### src/rtl/host_mux_pkg.sv
// Shared types and helpers for the host SPI mux/arbiter slice.
package host_mux_pkg;

  typedef enum logic [1:0] {
    IDLE  = 2'd0,
    BUSY  = 2'd1,
    GUARD = 2'd2
  } state_t;

  localparam int ARB_FIXED = 0;
  localparam int ARB_RR    = 1;

  // Ceiling log2, minimum 1 so a 2-host build still gets a 1-bit index.
  function automatic int clog2(input int v);
    int r;
    r = 1;
    for (int i = 1; i < 31; i++)
      if ((1 << i) < v) r = i + 1;
    return r;
  endfunction

endpackage

### src/rtl/host_arb.sv
// Combinational CS#-request arbiter: fixed priority (lowest index) or
// round-robin starting one past the current grant.
module host_arb
  import host_mux_pkg::*;
#(
  parameter int NUM_HOSTS = 4,
  parameter int ARB_MODE  = ARB_FIXED,
  parameter int SEL_W     = clog2(NUM_HOSTS)
) (
  input  logic [NUM_HOSTS-1:0] req,
  input  logic [SEL_W-1:0]     last,
  output logic [SEL_W-1:0]     grant_idx,
  output logic                 grant_vld
);

  logic [SEL_W-1:0] idx;

  // Scan hosts in priority order; first requester found wins.
  always_comb begin
    grant_idx = '0;
    grant_vld = 1'b0;
    idx       = '0;
    for (int k = 0; k < NUM_HOSTS; k++) begin
      if (ARB_MODE == ARB_RR) idx = SEL_W'((int'(last) + 1 + k) % NUM_HOSTS);
      else                    idx = SEL_W'(k);
      if (!grant_vld && req[idx]) begin
        grant_vld = 1'b1;
        grant_idx = idx;
      end
    end
  end

endmodule

### src/rtl/host_mux_arb.sv
// N-host SPI front-end mux. Routes one host port to the flash-side port and
// reselects only in IDLE, after the selected CS# has been high for a guard
// interval. Contention (another host starting a request while a transaction
// or guard is in progress) is pulsed and counted.
module host_mux_arb
  import host_mux_pkg::*;
#(
  parameter int NUM_HOSTS    = 4,
  parameter int SYNC_STAGES  = 2,
  parameter int GUARD_CYCLES = 4,
  parameter int ARB_MODE     = ARB_FIXED,
  parameter int CNT_W        = 8,
  localparam int SEL_W       = clog2(NUM_HOSTS)
) (
  input  logic                 clk,
  input  logic                 rst,
  input  logic [NUM_HOSTS-1:0] hs_clk,
  input  logic [NUM_HOSTS-1:0] hs_cs_n,
  input  logic [NUM_HOSTS-1:0] hs_mosi,
  output logic [NUM_HOSTS-1:0] hs_miso,
  output logic                 h_clk,
  output logic                 h_cs_n,
  output logic                 h_mosi,
  input  logic                 h_miso,
  input  logic                 sw_override,
  input  logic [SEL_W-1:0]     sw_select,
  output logic [SEL_W-1:0]     sel_idx,
  output logic                 active_transaction,
  output logic                 switching_blocked,
  output logic                 contention,
  output logic [CNT_W-1:0]     contention_cnt
);

  localparam int GW = 8;

  logic [SYNC_STAGES-1:0][NUM_HOSTS-1:0] cs_pipe;
  logic [NUM_HOSTS-1:0] cs_sync, cs_sync_d, fall, sel_oh;
  state_t               state, state_nxt;
  logic [SEL_W-1:0]     sel, sel_nxt, tgt, arb_idx;
  logic [GW-1:0]        gcnt, gcnt_nxt;
  logic                 tgt_vld, arb_vld, sw_in_range, blk_nxt, cont_ev;

  assign cs_sync = cs_pipe[SYNC_STAGES-1];

  // Raw pins go straight through, steered by the registered grant.
  assign h_clk  = hs_clk[sel];
  assign h_cs_n = hs_cs_n[sel];
  assign h_mosi = hs_mosi[sel];

  genvar gi;
  generate
    for (gi = 0; gi < NUM_HOSTS; gi++) begin : g_miso
      assign hs_miso[gi] = (sel == SEL_W'(gi)) ? h_miso : 1'b1;
    end
    // Power-of-two host counts cannot express an out-of-range select.
    if ((1 << SEL_W) == NUM_HOSTS) begin : g_rng_full
      assign sw_in_range = 1'b1;
    end else begin : g_rng_part
      assign sw_in_range = (sw_select < SEL_W'(NUM_HOSTS));
    end
  endgenerate

  host_arb #(.NUM_HOSTS(NUM_HOSTS), .ARB_MODE(ARB_MODE), .SEL_W(SEL_W)) u_arb (
    .req       (~cs_sync),
    .last      (sel),
    .grant_idx (arb_idx),
    .grant_vld (arb_vld)
  );

  // Candidate for the next grant: software choice or arbiter winner.
  always_comb begin
    if (sw_override) begin
      tgt     = sw_select;
      tgt_vld = sw_in_range;
    end else begin
      tgt     = arb_idx;
      tgt_vld = arb_vld;
    end
  end

  // Selection FSM: a live transaction on the current grant beats reselection.
  always_comb begin
    state_nxt = state;
    sel_nxt   = sel;
    gcnt_nxt  = gcnt;
    case (state)
      IDLE: begin
        if (!cs_sync[sel])                state_nxt = BUSY;
        else if (tgt_vld && (tgt != sel)) sel_nxt   = tgt;
      end
      BUSY: begin
        if (cs_sync[sel]) begin
          state_nxt = GUARD;
          gcnt_nxt  = '0;
        end
      end
      GUARD: begin
        if (!cs_sync[sel])                         state_nxt = BUSY;
        else if (gcnt == GW'(GUARD_CYCLES - 1))    state_nxt = IDLE;
        else                                       gcnt_nxt  = gcnt + 1'b1;
      end
      default: state_nxt = IDLE;
    endcase
    // Evaluated against the next state so the flag lines up with state.
    blk_nxt = (state_nxt != IDLE) && tgt_vld && (tgt != sel_nxt);
  end

  // Contention: a fresh CS# fall on any non-granted host outside IDLE.
  always_comb begin
    sel_oh      = '0;
    sel_oh[sel] = 1'b1;
    fall        = cs_sync_d & ~cs_sync;
    cont_ev     = (state != IDLE) && |(fall & ~sel_oh);
  end

  // CS# synchroniser plus one delayed copy for edge detection.
  always_ff @(posedge clk) begin
    if (rst) begin
      cs_pipe   <= '1;
      cs_sync_d <= '1;
    end else begin
      cs_pipe[0] <= hs_cs_n;
      for (int s = 1; s < SYNC_STAGES; s++) cs_pipe[s] <= cs_pipe[s-1];
      cs_sync_d  <= cs_sync;
    end
  end

  // Control state, flags and saturating contention counter.
  always_ff @(posedge clk) begin
    if (rst) begin
      state             <= IDLE;
      sel               <= '0;
      gcnt              <= '0;
      switching_blocked <= 1'b0;
      contention        <= 1'b0;
      contention_cnt    <= '0;
    end else begin
      state             <= state_nxt;
      sel               <= sel_nxt;
      gcnt              <= gcnt_nxt;
      switching_blocked <= blk_nxt;
      contention        <= cont_ev;
      if (cont_ev && (contention_cnt != {CNT_W{1'b1}}))
        contention_cnt <= contention_cnt + 1'b1;
    end
  end

  assign sel_idx            = sel;
  assign active_transaction = |(~cs_sync);

endmodule

### config.mk
export PLATFORM = ihp-sg13g2
export DESIGN_NAME = host_mux_arb
export DESIGN_NICKNAME = d
export VERILOG_FILES = /design/src/rtl/host_mux_pkg.sv /design/src/rtl/host_arb.sv /design/src/rtl/host_mux_arb.sv
export SDC_FILE = /design/constraint.sdc
export NUM_CORES = 1
export LEC_CHECK = 0
export ABC_AREA = 0
export BUFFER_PORTS_ARGS = -buffer_cell sg13g2_buf_2
export CAP_MARGIN = 20
export CORE_ASPECT_RATIO = 1.1
export CORE_MARGIN = 22
export CORE_UTILIZATION = 44
export DETAILED_ROUTE_END_ITERATION = 7
export PLACE_DENSITY = 0.71
export SLEW_MARGIN = 20
export SYNTH_ARGS = -nofsm -noshare
export SYNTH_HDL_FRONTEND = slang
export SYNTH_SLANG_ARGS = --single-unit
### constraint.sdc
create_clock -name clk -period 3 [get_ports clk]
set_clock_uncertainty 0.15 [all_clocks]
set_input_delay 0.75 -clock clk [delete_from_list [all_inputs] [get_ports clk]]
set_output_delay 0.75 -clock clk [all_outputs]
set_load 0.02 [all_outputs]
==> results of run 1 <==
==> cell families (layout without fill, tap and decap cells) <==
family | Yosys count | count (layout) | synth area share
mux | 7 | 7 | 0.0586
compound gates | 42 | 42 | 0.117
buf+inv | 21 | 74 | 0.0699
other cells | 1 | 34 | 0.00206
xor+xnor | 2 | 2 | 0.00823
simple gates | 97 | 97 | 0.272
flops | 34 | 34 | 0.472
==> power groups by stage <==
stage	logic [W]	clock network (W)	registers, W
finish	0.0000882	0.000227	0.000616
global route	0.0000976	0.000253	0.000616
CTS	0.0000888	0.000235	0.000616
detailed placement	0.0000884	0	0.000623
global placement	0.0000878	0	0.000623
floorplan	0.0000691	0	0.000623
==> metrics by stage <==
| stage | utilization | hold WS (ns) | setup slack [ns] |
|---|---|---|---|
| 2_1_floorplan | - | 0.116 | 1.12 |
| 3_3_place_gp | 0.519 | 0.118 | 1.00 |
| 3_5_place_dp | 0.519 | 0.121 | 0.999 |
| 4_1_cts | 0.540 | 0.131 | 0.946 |
| 5_1_grt | 0.540 | 0.140 | 0.887 |
| 6_report | 0.540 | 0.129 | 0.963 |
==> flip-flops by register name, summed over array words and instances (netlist names) <==
signal and cells:
contention_cnt 8, sel_idx 2, cs_sync_d 4, switching_blocked 1, contention 1, state 2, cs_sync 4, gcnt 8
cs_pipe 4
==> worst max-delay path: stages, from the launching register on <==
cell	delay (ns)
dfrbpq_1	0.28
buf_1	0.25
mux4_1	0.28
buf_2	0.10
==> cell usage after synthesis (all sizes together) <==
library cell / count / area share
dfrbpq: 34 / 0.47
a21oi: 17 / 0.044
o21ai: 17 / 0.044
nor2: 16 / 0.035
or2: 14 / 0.037
nand2: 13 / 0.027
inv: 11 / 0.019
nand2b: 11 / 0.028
buf: 10 / 0.051
nor2b: 8 / 0.022
nor4: 7 / 0.034
nor3: 6 / 0.020
and2: 5 / 0.013
or3: 5 / 0.020
mux4: 4 / 0.043
nand3: 4 / 0.010
nand4: 4 / 0.012
a21o: 3 / 0.011
a221oi: 3 / 0.012
mux2: 3 / 0.015
a22oi: 2 / 0.0061
xnor2: 2 / 0.0082
and3: 1 / 0.0036
and4: 1 / 0.0041
nand3b: 1 / 0.0036
or4: 1 / 0.0041
tiehi: 1 / 0.0021
==> worst min-delay path by stage <==
stage	from	to	slack, ns	cells after the start
after floorplan	cs_pipe[0]	cs_sync[0]	0.12	1
final	cs_pipe[1]	cs_sync[1]	0.13	1
after global routing	cs_pipe[1]	cs_sync[1]	0.14	1
after detailed placement	cs_pipe[0]	cs_sync[0]	0.12	1
after global placement	cs_pipe[2]	cs_sync[2]	0.12	1
after CTS	cs_pipe[1]	cs_sync[1]	0.13	1
==> layout make-up <==
type,instances,area (µm²)
clock buffer,9,131
clock inverter,6,32.7
fill,467,3540
inverter,11,65.3
multi-input combinational,148,1610
sequential,34,1670
tie,34,247
timing repair buffer,48,415
==> metal layers <==
| metal | vias up | share of wire | global-route usage |
|---|---|---|---|
| Metal5 | - | 0 | 0 |
| Metal4 | 0 | 0.019 | 0.000256 |
| Metal3 | 18 | 0.37 | 0.0674 |
| Metal2 | 594 | 0.61 | 0.124 |
| Metal1 | 875 | - | - |
==> cells in the final DEF (no fill, tap or decap), types with 3 or more instances in the layout <==
| cell | n |
|---|---|
| nand3_1 | 4 |
| nand2_1 | 13 |
| or2_1 | 13 |
| nor3_1 | 4 |
| nor2b_1 | 7 |
| dfrbpq_1 | 34 |
| nor4_1 | 3 |
| buf_1 | 11 |
| buf_2 | 37 |
| inv_1 | 16 |
| and2_1 | 5 |
| a21oi_1 | 17 |
| a221oi_1 | 3 |
| nand2b_1 | 11 |
| nor4_2 | 4 |
| nor2_1 | 14 |
| tiehi | 34 |
| nand4_1 | 4 |
| o21ai_1 | 17 |
| mux4_1 | 4 |
| mux2_1 | 3 |
| or3_2 | 4 |
| a21o_1 | 3 |
| buf_4 | 9 |
==> summary.json, run 1 <==
{
  "power_and_ir_drop": {
    "clkPwrFrac": 0.244,
    "worst_ir_drop_vdd_v": 0.00218,
    "part_of_the_power_in_combinational_logic": 0.095,
    "p_per_area_nw_per_um2": 224,
    "post-layout-total-power_w": 0.000931,
    "cellLeakagePower_nw": 233,
    "power.switching_fraction": 0.176,
    "share_seq_of_total_power": 0.662,
    "total_switching_power_w": 0.000164,
    "internal_pwr_total_w": 0.000767
  },
  "layout": {
    "finish.cell_count_without_fillers": 290,
    "post_route_cells_drive_above_1_share": 0.210,
    "final_area_um2": 4170,
    "n_antenna_cell": 0,
    "layout.nets": 304,
    "areaGrowthSynthToFinish_pct": 18.0
  },
  "routing": {
    "routed-via-count": 1487,
    "drc_errors": 0,
    "metal4RoutedLength_um": 110,
    "ant_nets": 0,
    "routedLengthmetal2_mm": 3.49,
    "dr_vias_cell": 5.13,
    "drt-total-wl_mm": 5.76,
    "routedWlPerCell_um": 19.8,
    "wl_metal3_mm": 2.16,
    "first_pass_iters": 4,
    "drt_first_iter_violations": 36
  },
  "global_route": {
    "maximum_number_of_pins_on_one_net_before_global_route_repair": 9,
    "globalRouteTotalUtil": 0.0466,
    "antenna_found_initial": 0,
    "grt_pass1_wl_mm": 9.16,
    "first_global_vias": 1509,
    "gr-total-overflow": 0
  },
  "clock_tree": {
    "ctsLongestPathBuffers": 2,
    "cts_root_buf": "buf_4",
    "tritoncts_clock_tree": "done",
    "clock-sinks": 34,
    "resize_count_post_cts": 0,
    "htree_num_levels": 3,
    "path_clk_slew_ns": 0.04,
    "post-cts-setup-buffer-count": 0,
    "insertion_delay_ns": 0.22,
    "postCtsHoldBufs": 0,
    "tritoncts.num_buffers": 9
  },
  "setup_path": {
    "critPathKind": "reg -> out",
    "critical_path.reg2reg.startpoint": "sel_idx[0]",
    "largest_fanout_of_any_net_on_the_critical_path": 8,
    "timing.critical_path.to_type": "primary output",
    "rrSetupSlack_ns": 1.41,
    "worst_ep_arrival_time_ns": 1.14,
    "worstSetupStartpoint": "sel_idx[1]",
    "cp-start-kind": "flop",
    "worstRegToRegCells": 8,
    "cp_capture_point": "h_cs_n",
    "crit-reg2reg-capture": "contention_cnt[2]",
    "worstPathRequired_ns": 2.10
  },
  "placement": {
    "buffer_ports.inserted": 37,
    "placed_cells_incl_taps": 275,
    "dpl-instance-area_um2": 4000,
    "routabilityCongestion": 0.489,
    "hpwlAfterDp_mm": 4.57
  },
  "min_path": {
    "worst_hold_path_type": "reg -> reg"
  },
  "synthesis": {
    "ys_seq_area_frac": 0.472,
    "synth.cell_area_um2": 3530,
    "synthesis.instances": 204,
    "synth-seq-cells": 34,
    "synthesized_area_per_cell_um2": 17.3,
    "ys_types": 37,
    "synth_warnings": 1
  },
  "outcome": {
    "outcome": "completed"
  },
  "timing": {
    "report.final.slew_viol_count": 0,
    "rsz0062_at_grt": "false",
    "fmax_ghz": 0.491,
    "finalSetupTns_ns": 0,
    "worst-slew-pin-transition_ns": 0.240,
    "fanout_violations": 0,
    "endpoints_failing_setup": 0,
    "layout_worst_path_cycle_share": 0.679,
    "period_needed_ns": 2.04,
    "report.final.hold_viol_count": 0,
    "max-slew-margin-rel": 0.904
  },
  "floorplanning": {
    "die_width_um": 129,
    "floorplan.initialDensity": 0.458,
    "tap-cell-count": 0,
    "design.core.area_um2": 7710,
    "num_io_pins": 38,
    "core.rowCount": 24,
    "die-height_um": 138,
    "die-area_um2": 17800
  },
  "flow_run": {
    "number_of_max_capacitance_violations_reported": 0
  }
}
Power figures use the tool's default switching activity.
==> run 2: changes to the inputs <==
Settings changed: ABC_AREA 0 to 1.
Clock period 3 ns to 2.1 ns, I/O delays scaled along.
==> run 2 against run 1 <==
  * Via count increased by 15%
  * Routed wire length up 7.8%
  * Global-route usage is 0.46 points higher
  * Combinational power rose to 6.4 times the previous value
  * Cell count up 19%
  * Sequential power up 55%
  * Critical path depth up 3
  * Final area grew 1.6%
  * Clock-buffer cell count unchanged
==> summary.json, run 2 <==
{
  "routing": {
    "first_pass_iters": {"value": 4, "change": "unchanged"},
    "drt-total-wl": {"value": 6.20, "unit": "mm", "change": "was 5.76 mm"},
    "metal4RoutedLength": {"value": 110, "unit": "µm", "change": "unchanged"},
    "drc_errors": {"value": 0, "change": "unchanged"},
    "wl_metal3": {"value": 2.48, "unit": "mm", "change": "was 2.16 mm"},
    "ant_nets": {"value": 0, "change": "unchanged"},
    "drt_first_iter_violations": {"value": 65, "change": "was 36"},
    "routedWlPerCell": {"value": 18.0, "unit": "µm", "change": "was 19.8 µm"},
    "dr_vias_cell": {"value": 4.96, "change": "was 5.13"},
    "routed-via-count": {"value": 1706, "change": "was 1487"},
    "routedLengthmetal2": {"value": 3.62, "unit": "mm", "change": "was 3.49 mm"}
  },
  "clock_tree": {
    "insertion_delay": {"value": 0.22, "unit": "ns", "change": "about the same"},
    "postCtsHoldBufs": {"value": 0, "change": "unchanged"},
    "clock-sinks": {"value": 34, "change": "unchanged"},
    "resize_count_post_cts": {"value": 0, "change": "unchanged"},
    "cts_root_buf": {"value": "buf_4", "change": "unchanged"},
    "htree_num_levels": {"value": 3, "change": "unchanged"},
    "tritoncts.num_buffers": {"value": 9, "change": "unchanged"},
    "ctsLongestPathBuffers": {"value": 2, "change": "unchanged"},
    "path_clk_slew": {"value": 0.04, "unit": "ns", "change": "about the same"},
    "tritoncts_clock_tree": {"value": "done", "change": "unchanged"},
    "post-cts-setup-buffer-count": {"value": 0, "change": "unchanged"}
  },
  "layout": {
    "layout.cells.most_common": {"value": "nand2_1", "change": "was buf_2"},
    "areaGrowthSynthToFinish": {"value": 21.6, "unit": "%", "change": "was 18.0%"},
    "finalCoreUtilization": {"value": 0.552, "change": "was 0.540"},
    "reg.largest.list": {"value": "contention_cnt (8), gcnt (8)", "change": "unchanged"},
    "n_antenna_cell": {"value": 0, "change": "unchanged"},
    "finish.cell_count_without_fillers": {"value": 344, "change": "was 290"},
    "mostFrequentLayoutCells": {"value": "nand2_1, nor2_1, buf_2", "change": "was buf_2, dfrbpq_1, tiehi"},
    "post_route_cells_drive_above_1_share": {"value": 0.203, "change": "was 0.210"},
    "layout.nets": {"value": 358, "change": "was 304"},
    "final-seq-area": {"value": 1670, "unit": "µm²", "change": "unchanged"},
    "multi_input_comb_area": {"value": 1590, "unit": "µm²", "change": "was 1610 µm²"},
    "fill_cells": {"value": 481, "change": "was 467"}
  },
  "setup_path": {
    "timing.critical_path.to_type": {"value": "primary output", "change": "unchanged"},
    "critical-path-max-stage-delay": {"value": 0.24, "unit": "ns", "change": "was 0.28 ns"},
    "largest_fanout_of_any_net_on_the_critical_path": {"value": 6, "change": "was 8"},
    "worst_ep_arrival_time": {"value": 1.06, "unit": "ns", "change": "was 1.14 ns"},
    "critPathSlowestCell": {"value": "dfrbpq_1", "change": "unchanged"},
    "critPathKind": {"value": "reg -> out", "change": "unchanged"},
    "critical_path.reg2reg.startpoint": {"value": "sel_idx[0]", "change": "unchanged"},
    "worstPathRequired": {"value": 1.42, "unit": "ns", "change": "was 2.10 ns"},
    "crit-reg2reg-capture": {"value": "gcnt[1]", "change": "was contention_cnt[2]"},
    "timing.critical_path.cells": {"value": "buf_1 > inv_4 > nor2_2 > a22oi_1 > nand3_1 > buf_2", "change": "was buf_1 > mux4_1 > buf_2"},
    "worstRegToRegCells": {"value": 12, "change": "was 8"},
    "rrSetupSlack": {"value": 0.52, "unit": "ns", "change": "was 1.41 ns"},
    "worstSetupStartpoint": {"value": "sel_idx[0]", "change": "was sel_idx[1]"},
    "cp-start-kind": {"value": "flop", "change": "unchanged"}
  },
  "timing": {
    "finalSetupTns": {"value": 0, "unit": "ns", "change": "unchanged"},
    "fanout_violations": {"value": 0, "change": "unchanged"},
    "report.final.slew_viol_count": {"value": 0, "change": "unchanged"},
    "fmax_ghz": 0.575,
    "worst-slew-pin-transition": {"value": 0.266, "unit": "ns", "change": "was 0.240 ns"},
    "rsz0062_at_grt": {"value": "false", "change": "unchanged"},
    "max-slew-margin-rel": {"value": 0.894, "change": "was 0.904"},
    "layout_worst_path_cycle_share": 0.828,
    "period_needed_ns": 1.74,
    "setup_ws": {"value": 0.362, "unit": "ns", "change": "was 0.963 ns"},
    "report.final.hold_viol_count": {"value": 0, "change": "unchanged"},
    "endpoints_failing_setup": {"value": 0, "change": "unchanged"}
  },
  "placement": {
    "buffer_ports.inserted": {"value": 37, "change": "unchanged"},
    "placed_cells_incl_taps": {"value": 329, "change": "was 275"},
    "placement.setup.worst_slack": {"value": 0.531, "unit": "ns", "change": "was 0.999 ns"},
    "routabilityCongestion": {"value": 0.553, "change": "was 0.489"},
    "hpwlAfterDp": {"value": 5.01, "unit": "mm", "change": "was 4.57 mm"}
  },
  "global_route": {
    "gr-total-overflow": {"value": 0, "change": "unchanged"},
    "maximum_number_of_pins_on_one_net_before_global_route_repair": {"value": 9, "change": "unchanged"},
    "first_global_vias": {"value": 1728, "change": "was 1509"},
    "grt_pass1_wl": {"value": 9.95, "unit": "mm", "change": "was 9.16 mm"},
    "antenna_found_initial": {"value": 0, "change": "unchanged"},
    "globalRouteTotalUtil": {"value": 0.0512, "change": "was 0.0466"}
  },
  "synthesis": {
    "synthesized_area_per_cell": {"value": 13.6, "unit": "µm²", "change": "was 17.3 µm²"},
    "synth_warnings": {"value": 1, "change": "unchanged"},
    "dominantRegCellSynth": {"value": "dfrbpq_1", "change": "unchanged"},
    "synthesis.instances": {"value": 256, "change": "was 204"},
    "synth_simple_gate_area_share": {"value": 0.397, "change": "was 0.272"},
    "synth.top_cells.by_area": {"value": "dfrbpq_1, nand2_1, nor2_1", "change": "was dfrbpq_1, a21oi_1, o21ai_1"},
    "synth_comb_area_leader": {"value": "simple AND/OR/NAND/NOR gates", "change": "unchanged"},
    "ys_seq_area_frac": {"value": 0.479, "change": "was 0.472"},
    "ys_types": {"value": 24, "change": "was 37"},
    "yosys.cell_count.top_type": {"value": "nand2_1", "change": "was dfrbpq_1"},
    "post-synth-top-area-cell": {"value": "dfrbpq_1", "change": "unchanged"},
    "synth-seq-cells": {"value": 34, "change": "unchanged"},
    "synthXorXnorAreaFrac": {"value": 0.00417, "change": "was 0.00823"},
    "synth_mux_area_frac": {"value": 0, "change": "was 0.0586"},
    "synthDominantCellAreaShare": {"value": 0.479, "change": "was 0.472"},
    "yosys-top-cells-count": {"value": "nand2_1, nor2_1, dfrbpq_1, inv_1, nand3_1", "change": "was dfrbpq_1, a21oi_1, o21ai_1, nor2_1"},
    "synth.cell_area": {"value": 3480, "unit": "µm²", "change": "was 3530 µm²"},
    "synth-compound-area-share": {"value": 0.0563, "change": "was 0.117"}
  },
  "min_path": {
    "worst_hold_startpoint": {"value": "cs_pipe[3]", "change": "was cs_pipe[1]"},
    "worst_hold_path_endpoint": {"value": "cs_sync[3]", "change": "was cs_sync[1]"},
    "worst_hold_path_type": {"value": "reg -> reg", "change": "unchanged"},
    "whs_path_depth": {"value": 1, "change": "unchanged"}
  },
  "outcome": {
    "outcome": {"value": "completed", "change": "unchanged"}
  },
  "floorplanning": {
    "die-height": {"value": 137, "unit": "µm", "change": "was 138 µm"},
    "die-area": {"value": 17700, "unit": "µm²", "change": "was 17800 µm²"},
    "die_width": {"value": 129, "unit": "µm", "change": "about the same"},
    "core.rowCount": {"value": 24, "change": "unchanged"},
    "num_io_pins": {"value": 38, "change": "unchanged"},
    "tap-cell-count": {"value": 0, "change": "unchanged"},
    "floorplan.initialDensity": {"value": 0.454, "change": "was 0.458"},
    "design.core.area": {"value": 7660, "unit": "µm²", "change": "was 7710 µm²"}
  },
  "power_and_ir_drop": {
    "p_per_area": {"value": 435, "unit": "nW/µm²", "change": "was 224 nW/µm²"},
    "worst_ir_drop_vdd": {"value": 0.00447, "unit": "V", "change": "was 0.00218 V"},
    "post-layout-total-power": {"value": 0.00184, "unit": "W", "change": "was 0.000931 W"},
    "cellLeakagePower": {"value": 224, "unit": "nW", "change": "was 233 nW"}
  },
  "flow_run": {
    "number_of_max_capacitance_violations_reported": {"value": 0, "change": "unchanged"}
  }
}
==> run 2: cell count changes after synthesis, moves of 6 or more <==
cell / change
nand2_1: +48
nor2_1: +24
inv_1: +14
nand3_1: +13
or2_1: -12
o21ai_1: -11
nand2_2: +9
nor2_2: +6
==> run 2: worst max-delay path by stage <==
stage | end | slack, ns | cells past startpoint
3_5_place_dp | gcnt[1] | 0.53 | 12
4_1_cts | h_cs_n | 0.35 | 6
3_3_place_gp | h_cs_n | 0.57 | 4
2_1_floorplan | h_clk | 0.63 | 2
6_report | h_cs_n | 0.36 | 6
5_1_grt | h_clk | 0.26 | 5
==> run 2: report_power, final <==
part | internal (W) | switching (W) | total (W)
Combinational | 0.000191 | 0.000375 | 0.000566
Clock | 0.000165 | 0.000156 | 0.000322
Sequential | 0.000925 | 0.0000301 | 0.000955
Total | 0.00128 | 0.000561 | 0.00184
==> run 2: per-stage QoR <==
stage,cell area [µm²],hold slack (ns)
5_1_grt,4230,0.124
4_1_cts,4230,0.116
3_5_place_dp,4070,0.105
6_report,4230,0.115
3_3_place_gp,4070,0.104
2_1_floorplan,3720,0.103
==> run 2: layout make-up <==
type | instances | share of cell area
Clock inverter | 6 | 0.00772
Multi-Input combinational cell | 188 | 0.376
Timing Repair Buffer | 44 | 0.0913
Sequential cell | 34 | 0.394
Tie cell | 34 | 0.0583
Inverter | 29 | 0.0420
Clock buffer | 9 | 0.0309
==> run 2: worst max-delay path, delay by kind of cell, from the launching register on <==
kind / cells / cell delay, ns
compound gates: 1 / 0.10
buf+inv: 3 / 0.32
flops: 1 / 0.24
simple gates: 2 / 0.18
==> run 2: kinds of logic (layout without fill, tap and decap cells) <==
| kind of cell | count (synthesis) | after routing |
|---|---|---|
| other | 1 | 34 |
| AO/OA/AOI/OAI | 21 | 21 |
| AND/OR/NAND/NOR | 166 | 166 |
| XOR/XNOR | 1 | 1 |
| buffers and inverters | 33 | 88 |
| flip-flops | 34 | 34 |
==> run 2: metal layers <==
layer   share of wire  global-route usage  vias to the layer above
Metal1              -                   -                      968
Metal2           0.58               0.135                      707
Metal3           0.40              0.0757                       31
Metal4          0.018                   0                        0
Metal5              0                   0                        -
==> run 3: changes to the inputs <==
Settings changed: PLACE_DENSITY 0.71 to 0.74.
Clock period 2.1 ns to 1.5 ns, I/O delays scaled along.
==> run 3 against run 2 <==
  * Power up 41%
  * Final area increased by 0.81%
  * Sequential power rose by 42%
  * Core utilization rose by 0.45 points
  * Clock-buffer cell count unchanged
  * Die area unchanged
  * Global-route usage barely moved
  * Highest routed layer unchanged
  * Non-clock buffer count rose by 4
  * Flip-flop and latch count did not move
  * Routed wire length down 0.47%
==> summary.json, run 3 (same netlist as run 2, synthesis figures left out) <==
{
  "clock_tree": {
    "insertion_delay": {"value": 0.22, "unit": "ns", "change": "about the same"},
    "path_clk_slew": {"value": 0.04, "unit": "ns", "change": "about the same"},
    "ctsLongestPathBuffers": {"value": 2, "change": "unchanged"},
    "tritoncts_clock_tree": {"value": "done", "change": "unchanged"},
    "cts_root_buf": {"value": "buf_4", "change": "unchanged"},
    "clock-sinks": {"value": 34, "change": "unchanged"},
    "htree_num_levels": {"value": 3, "change": "unchanged"},
    "postCtsHoldBufs": {"value": 0, "change": "unchanged"},
    "tritoncts.num_buffers": {"value": 9, "change": "unchanged"}
  },
  "layout": {
    "layout.cells.most_common": {"value": "nand2_1", "change": "unchanged"},
    "n_antenna_cell": {"value": 0, "change": "unchanged"},
    "areaGrowthSynthToFinish": {"value": 22.6, "unit": "%", "change": "was 21.6%"},
    "post_route_cells_drive_above_1_share": {"value": 0.210, "change": "was 0.203"},
    "mostFrequentLayoutCells": {"value": "nand2_1, nor2_1, buf_2", "change": "unchanged"},
    "reg.largest.list": {"value": "contention_cnt (8), gcnt (8)", "change": "unchanged"},
    "layout.nets": {"value": 362, "change": "was 358"}
  },
  "setup_path": {
    "timing.critical_path.to_type": {"value": "primary output", "change": "unchanged"},
    "critPathKind": {"value": "reg -> out", "change": "unchanged"},
    "cp-start-kind": {"value": "flop", "change": "unchanged"},
    "worstPathRequired": {"value": 0.97, "unit": "ns", "change": "was 1.42 ns"},
    "worst_ep_arrival_time": {"value": 0.89, "unit": "ns", "change": "was 1.06 ns"},
    "largest_fanout_of_any_net_on_the_critical_path": {"value": 8, "change": "was 6"}
  },
  "routing": {
    "drt_first_iter_violations": {"value": 106, "change": "was 65"},
    "routedWlPerCell": {"value": 17.7, "unit": "µm", "change": "was 18.0 µm"},
    "dr_vias_cell": {"value": 4.91, "change": "was 4.96"},
    "routedLengthmetal2": {"value": 3.43, "unit": "mm", "change": "was 3.62 mm"},
    "drt-total-wl": {"value": 6.18, "unit": "mm", "change": "was 6.20 mm"},
    "routed-via-count": {"value": 1709, "change": "was 1706"},
    "first_pass_iters": {"value": 4, "change": "unchanged"},
    "drc_errors": {"value": 0, "change": "unchanged"},
    "wl_metal3": {"value": 2.66, "unit": "mm", "change": "was 2.48 mm"},
    "metal4RoutedLength": {"value": 88, "unit": "µm", "change": "was 110 µm"},
    "ant_nets": {"value": 0, "change": "unchanged"}
  },
  "global_route": {
    "grt_pass1_wl": {"value": 9.96, "unit": "mm", "change": "was 9.95 mm"},
    "first_global_vias": {"value": 1746, "change": "was 1728"},
    "maximum_number_of_pins_on_one_net_before_global_route_repair": {"value": 9, "change": "unchanged"},
    "gr-total-overflow": {"value": 0, "change": "unchanged"},
    "globalRouteTotalUtil": {"value": 0.0510, "change": "was 0.0512"},
    "antenna_found_initial": {"value": 0, "change": "unchanged"}
  },
  "floorplanning": {
    "die_width": {"value": 129, "unit": "µm", "change": "unchanged"},
    "core.rowCount": {"value": 24, "change": "unchanged"},
    "num_io_pins": {"value": 38, "change": "unchanged"},
    "die-height": {"value": 137, "unit": "µm", "change": "unchanged"},
    "design.core.area": {"value": 7660, "unit": "µm²", "change": "unchanged"},
    "tap-cell-count": {"value": 0, "change": "unchanged"},
    "die-area": {"value": 17700, "unit": "µm²", "change": "unchanged"},
    "floorplan.initialDensity": {"value": 0.454, "change": "unchanged"}
  },
  "timing": {
    "fmax_ghz": 0.708,
    "layout_worst_path_cycle_share": 0.941,
    "endpoints_failing_setup": {"value": 0, "change": "unchanged"},
    "fanout_violations": {"value": 0, "change": "unchanged"},
    "finalSetupTns": {"value": 0, "unit": "ns", "change": "unchanged"},
    "final.hold.worst_slack": {"value": 0.117, "unit": "ns", "change": "was 0.115 ns"},
    "worst-slew-pin-transition": {"value": 0.273, "unit": "ns", "change": "was 0.266 ns"},
    "report.final.slew_viol_count": {"value": 0, "change": "unchanged"},
    "max-slew-margin-rel": {"value": 0.891, "change": "was 0.894"},
    "report.final.hold_viol_count": {"value": 0, "change": "unchanged"},
    "period_needed_ns": 1.41
  },
  "outcome": {
    "outcome": {"value": "completed", "change": "unchanged"}
  },
  "power_and_ir_drop": {
    "cellLeakagePower": {"value": 227, "unit": "nW", "change": "was 224 nW"},
    "worst_ir_drop_vdd": {"value": 0.0106, "unit": "V", "change": "was 0.00447 V"},
    "p_per_area": {"value": 607, "unit": "nW/µm²", "change": "was 435 nW/µm²"}
  },
  "placement": {
    "hpwlAfterDp": {"value": 4.87, "unit": "mm", "change": "was 5.01 mm"},
    "buffer_ports.inserted": {"value": 37, "change": "unchanged"},
    "routabilityCongestion": {"value": 0.576, "change": "was 0.553"}
  },
  "flow_run": {
    "number_of_max_capacitance_violations_reported": {"value": 0, "change": "unchanged"}
  },
  "min_path": {
    "worst_hold_path_type": {"value": "reg -> reg", "change": "unchanged"}
  }
}
## run 3: power breakdown
part           total, W  internal [W]  switching [W]
logic          0.000783      0.000280       0.000503
registers       0.00136       0.00130      0.0000597
clock network  0.000448      0.000231       0.000216
## run 3: through the flow
stage	instances	setup slack, ns	total power [W]	utilization	instance area [µm²]
final	348	0.0883	0.00259	0.557	4270
after global routing	348	-0.00416	0.00274	0.557	4270
after CTS	346	0.0691	0.00259	0.554	4250
after detailed placement	331	0.131	0.00213	0.533	4080
after global placement	331	0.175	0.00213	0.533	4080
after floorplan	289	0.237	0.00189	-	3720
## run 3: metal layers
layer	global-route usage	up-vias	part of all wire
Metal5	0	-	0
Metal4	0	0	0.014
Metal3	0.0819	20	0.43
Metal2	0.126	713	0.56
Metal1	-	976	-
## run 3: final cells by class
class	instances	area [µm²]
multi-input combinational	188	1590
inverter	29	180
tie	34	247
clock buffer	9	131
timing repair buffer	48	415
clock inverter	6	32.7
fill	452	3400
sequential	34	1670
## run 3: worst max-delay path: stages, from the launching register on
cell	delay [ns]
dfrbpq_2	0.24
inv_4	0.05
nor2_2	0.12
buf_1	0.11
nand2_1	0.05
buf_2	0.10
## run 3: worst paths after layout
| check | from | cells past startpoint | to | slack [ns] |
|---|---|---|---|---|
| setup / recovery | sel_idx[0] | 5 | hs_miso[1] | 0.09 |
| hold / removal | cs_pipe[3] | 1 | cs_sync[3] | 0.12 |
| setup reg to reg | sel_idx[0] | 12 | gcnt[1] | 0.12 |
| hold reg to reg | cs_pipe[3] | 1 | cs_sync[3] | 0.12 |
## run 3: repair_timing
item                                    in CTS  in global routing
resized for setup                            2                  1
setup buffers                                0                  2
pin swaps                                    0                  1
endpoints found under the setup margin       2                  3
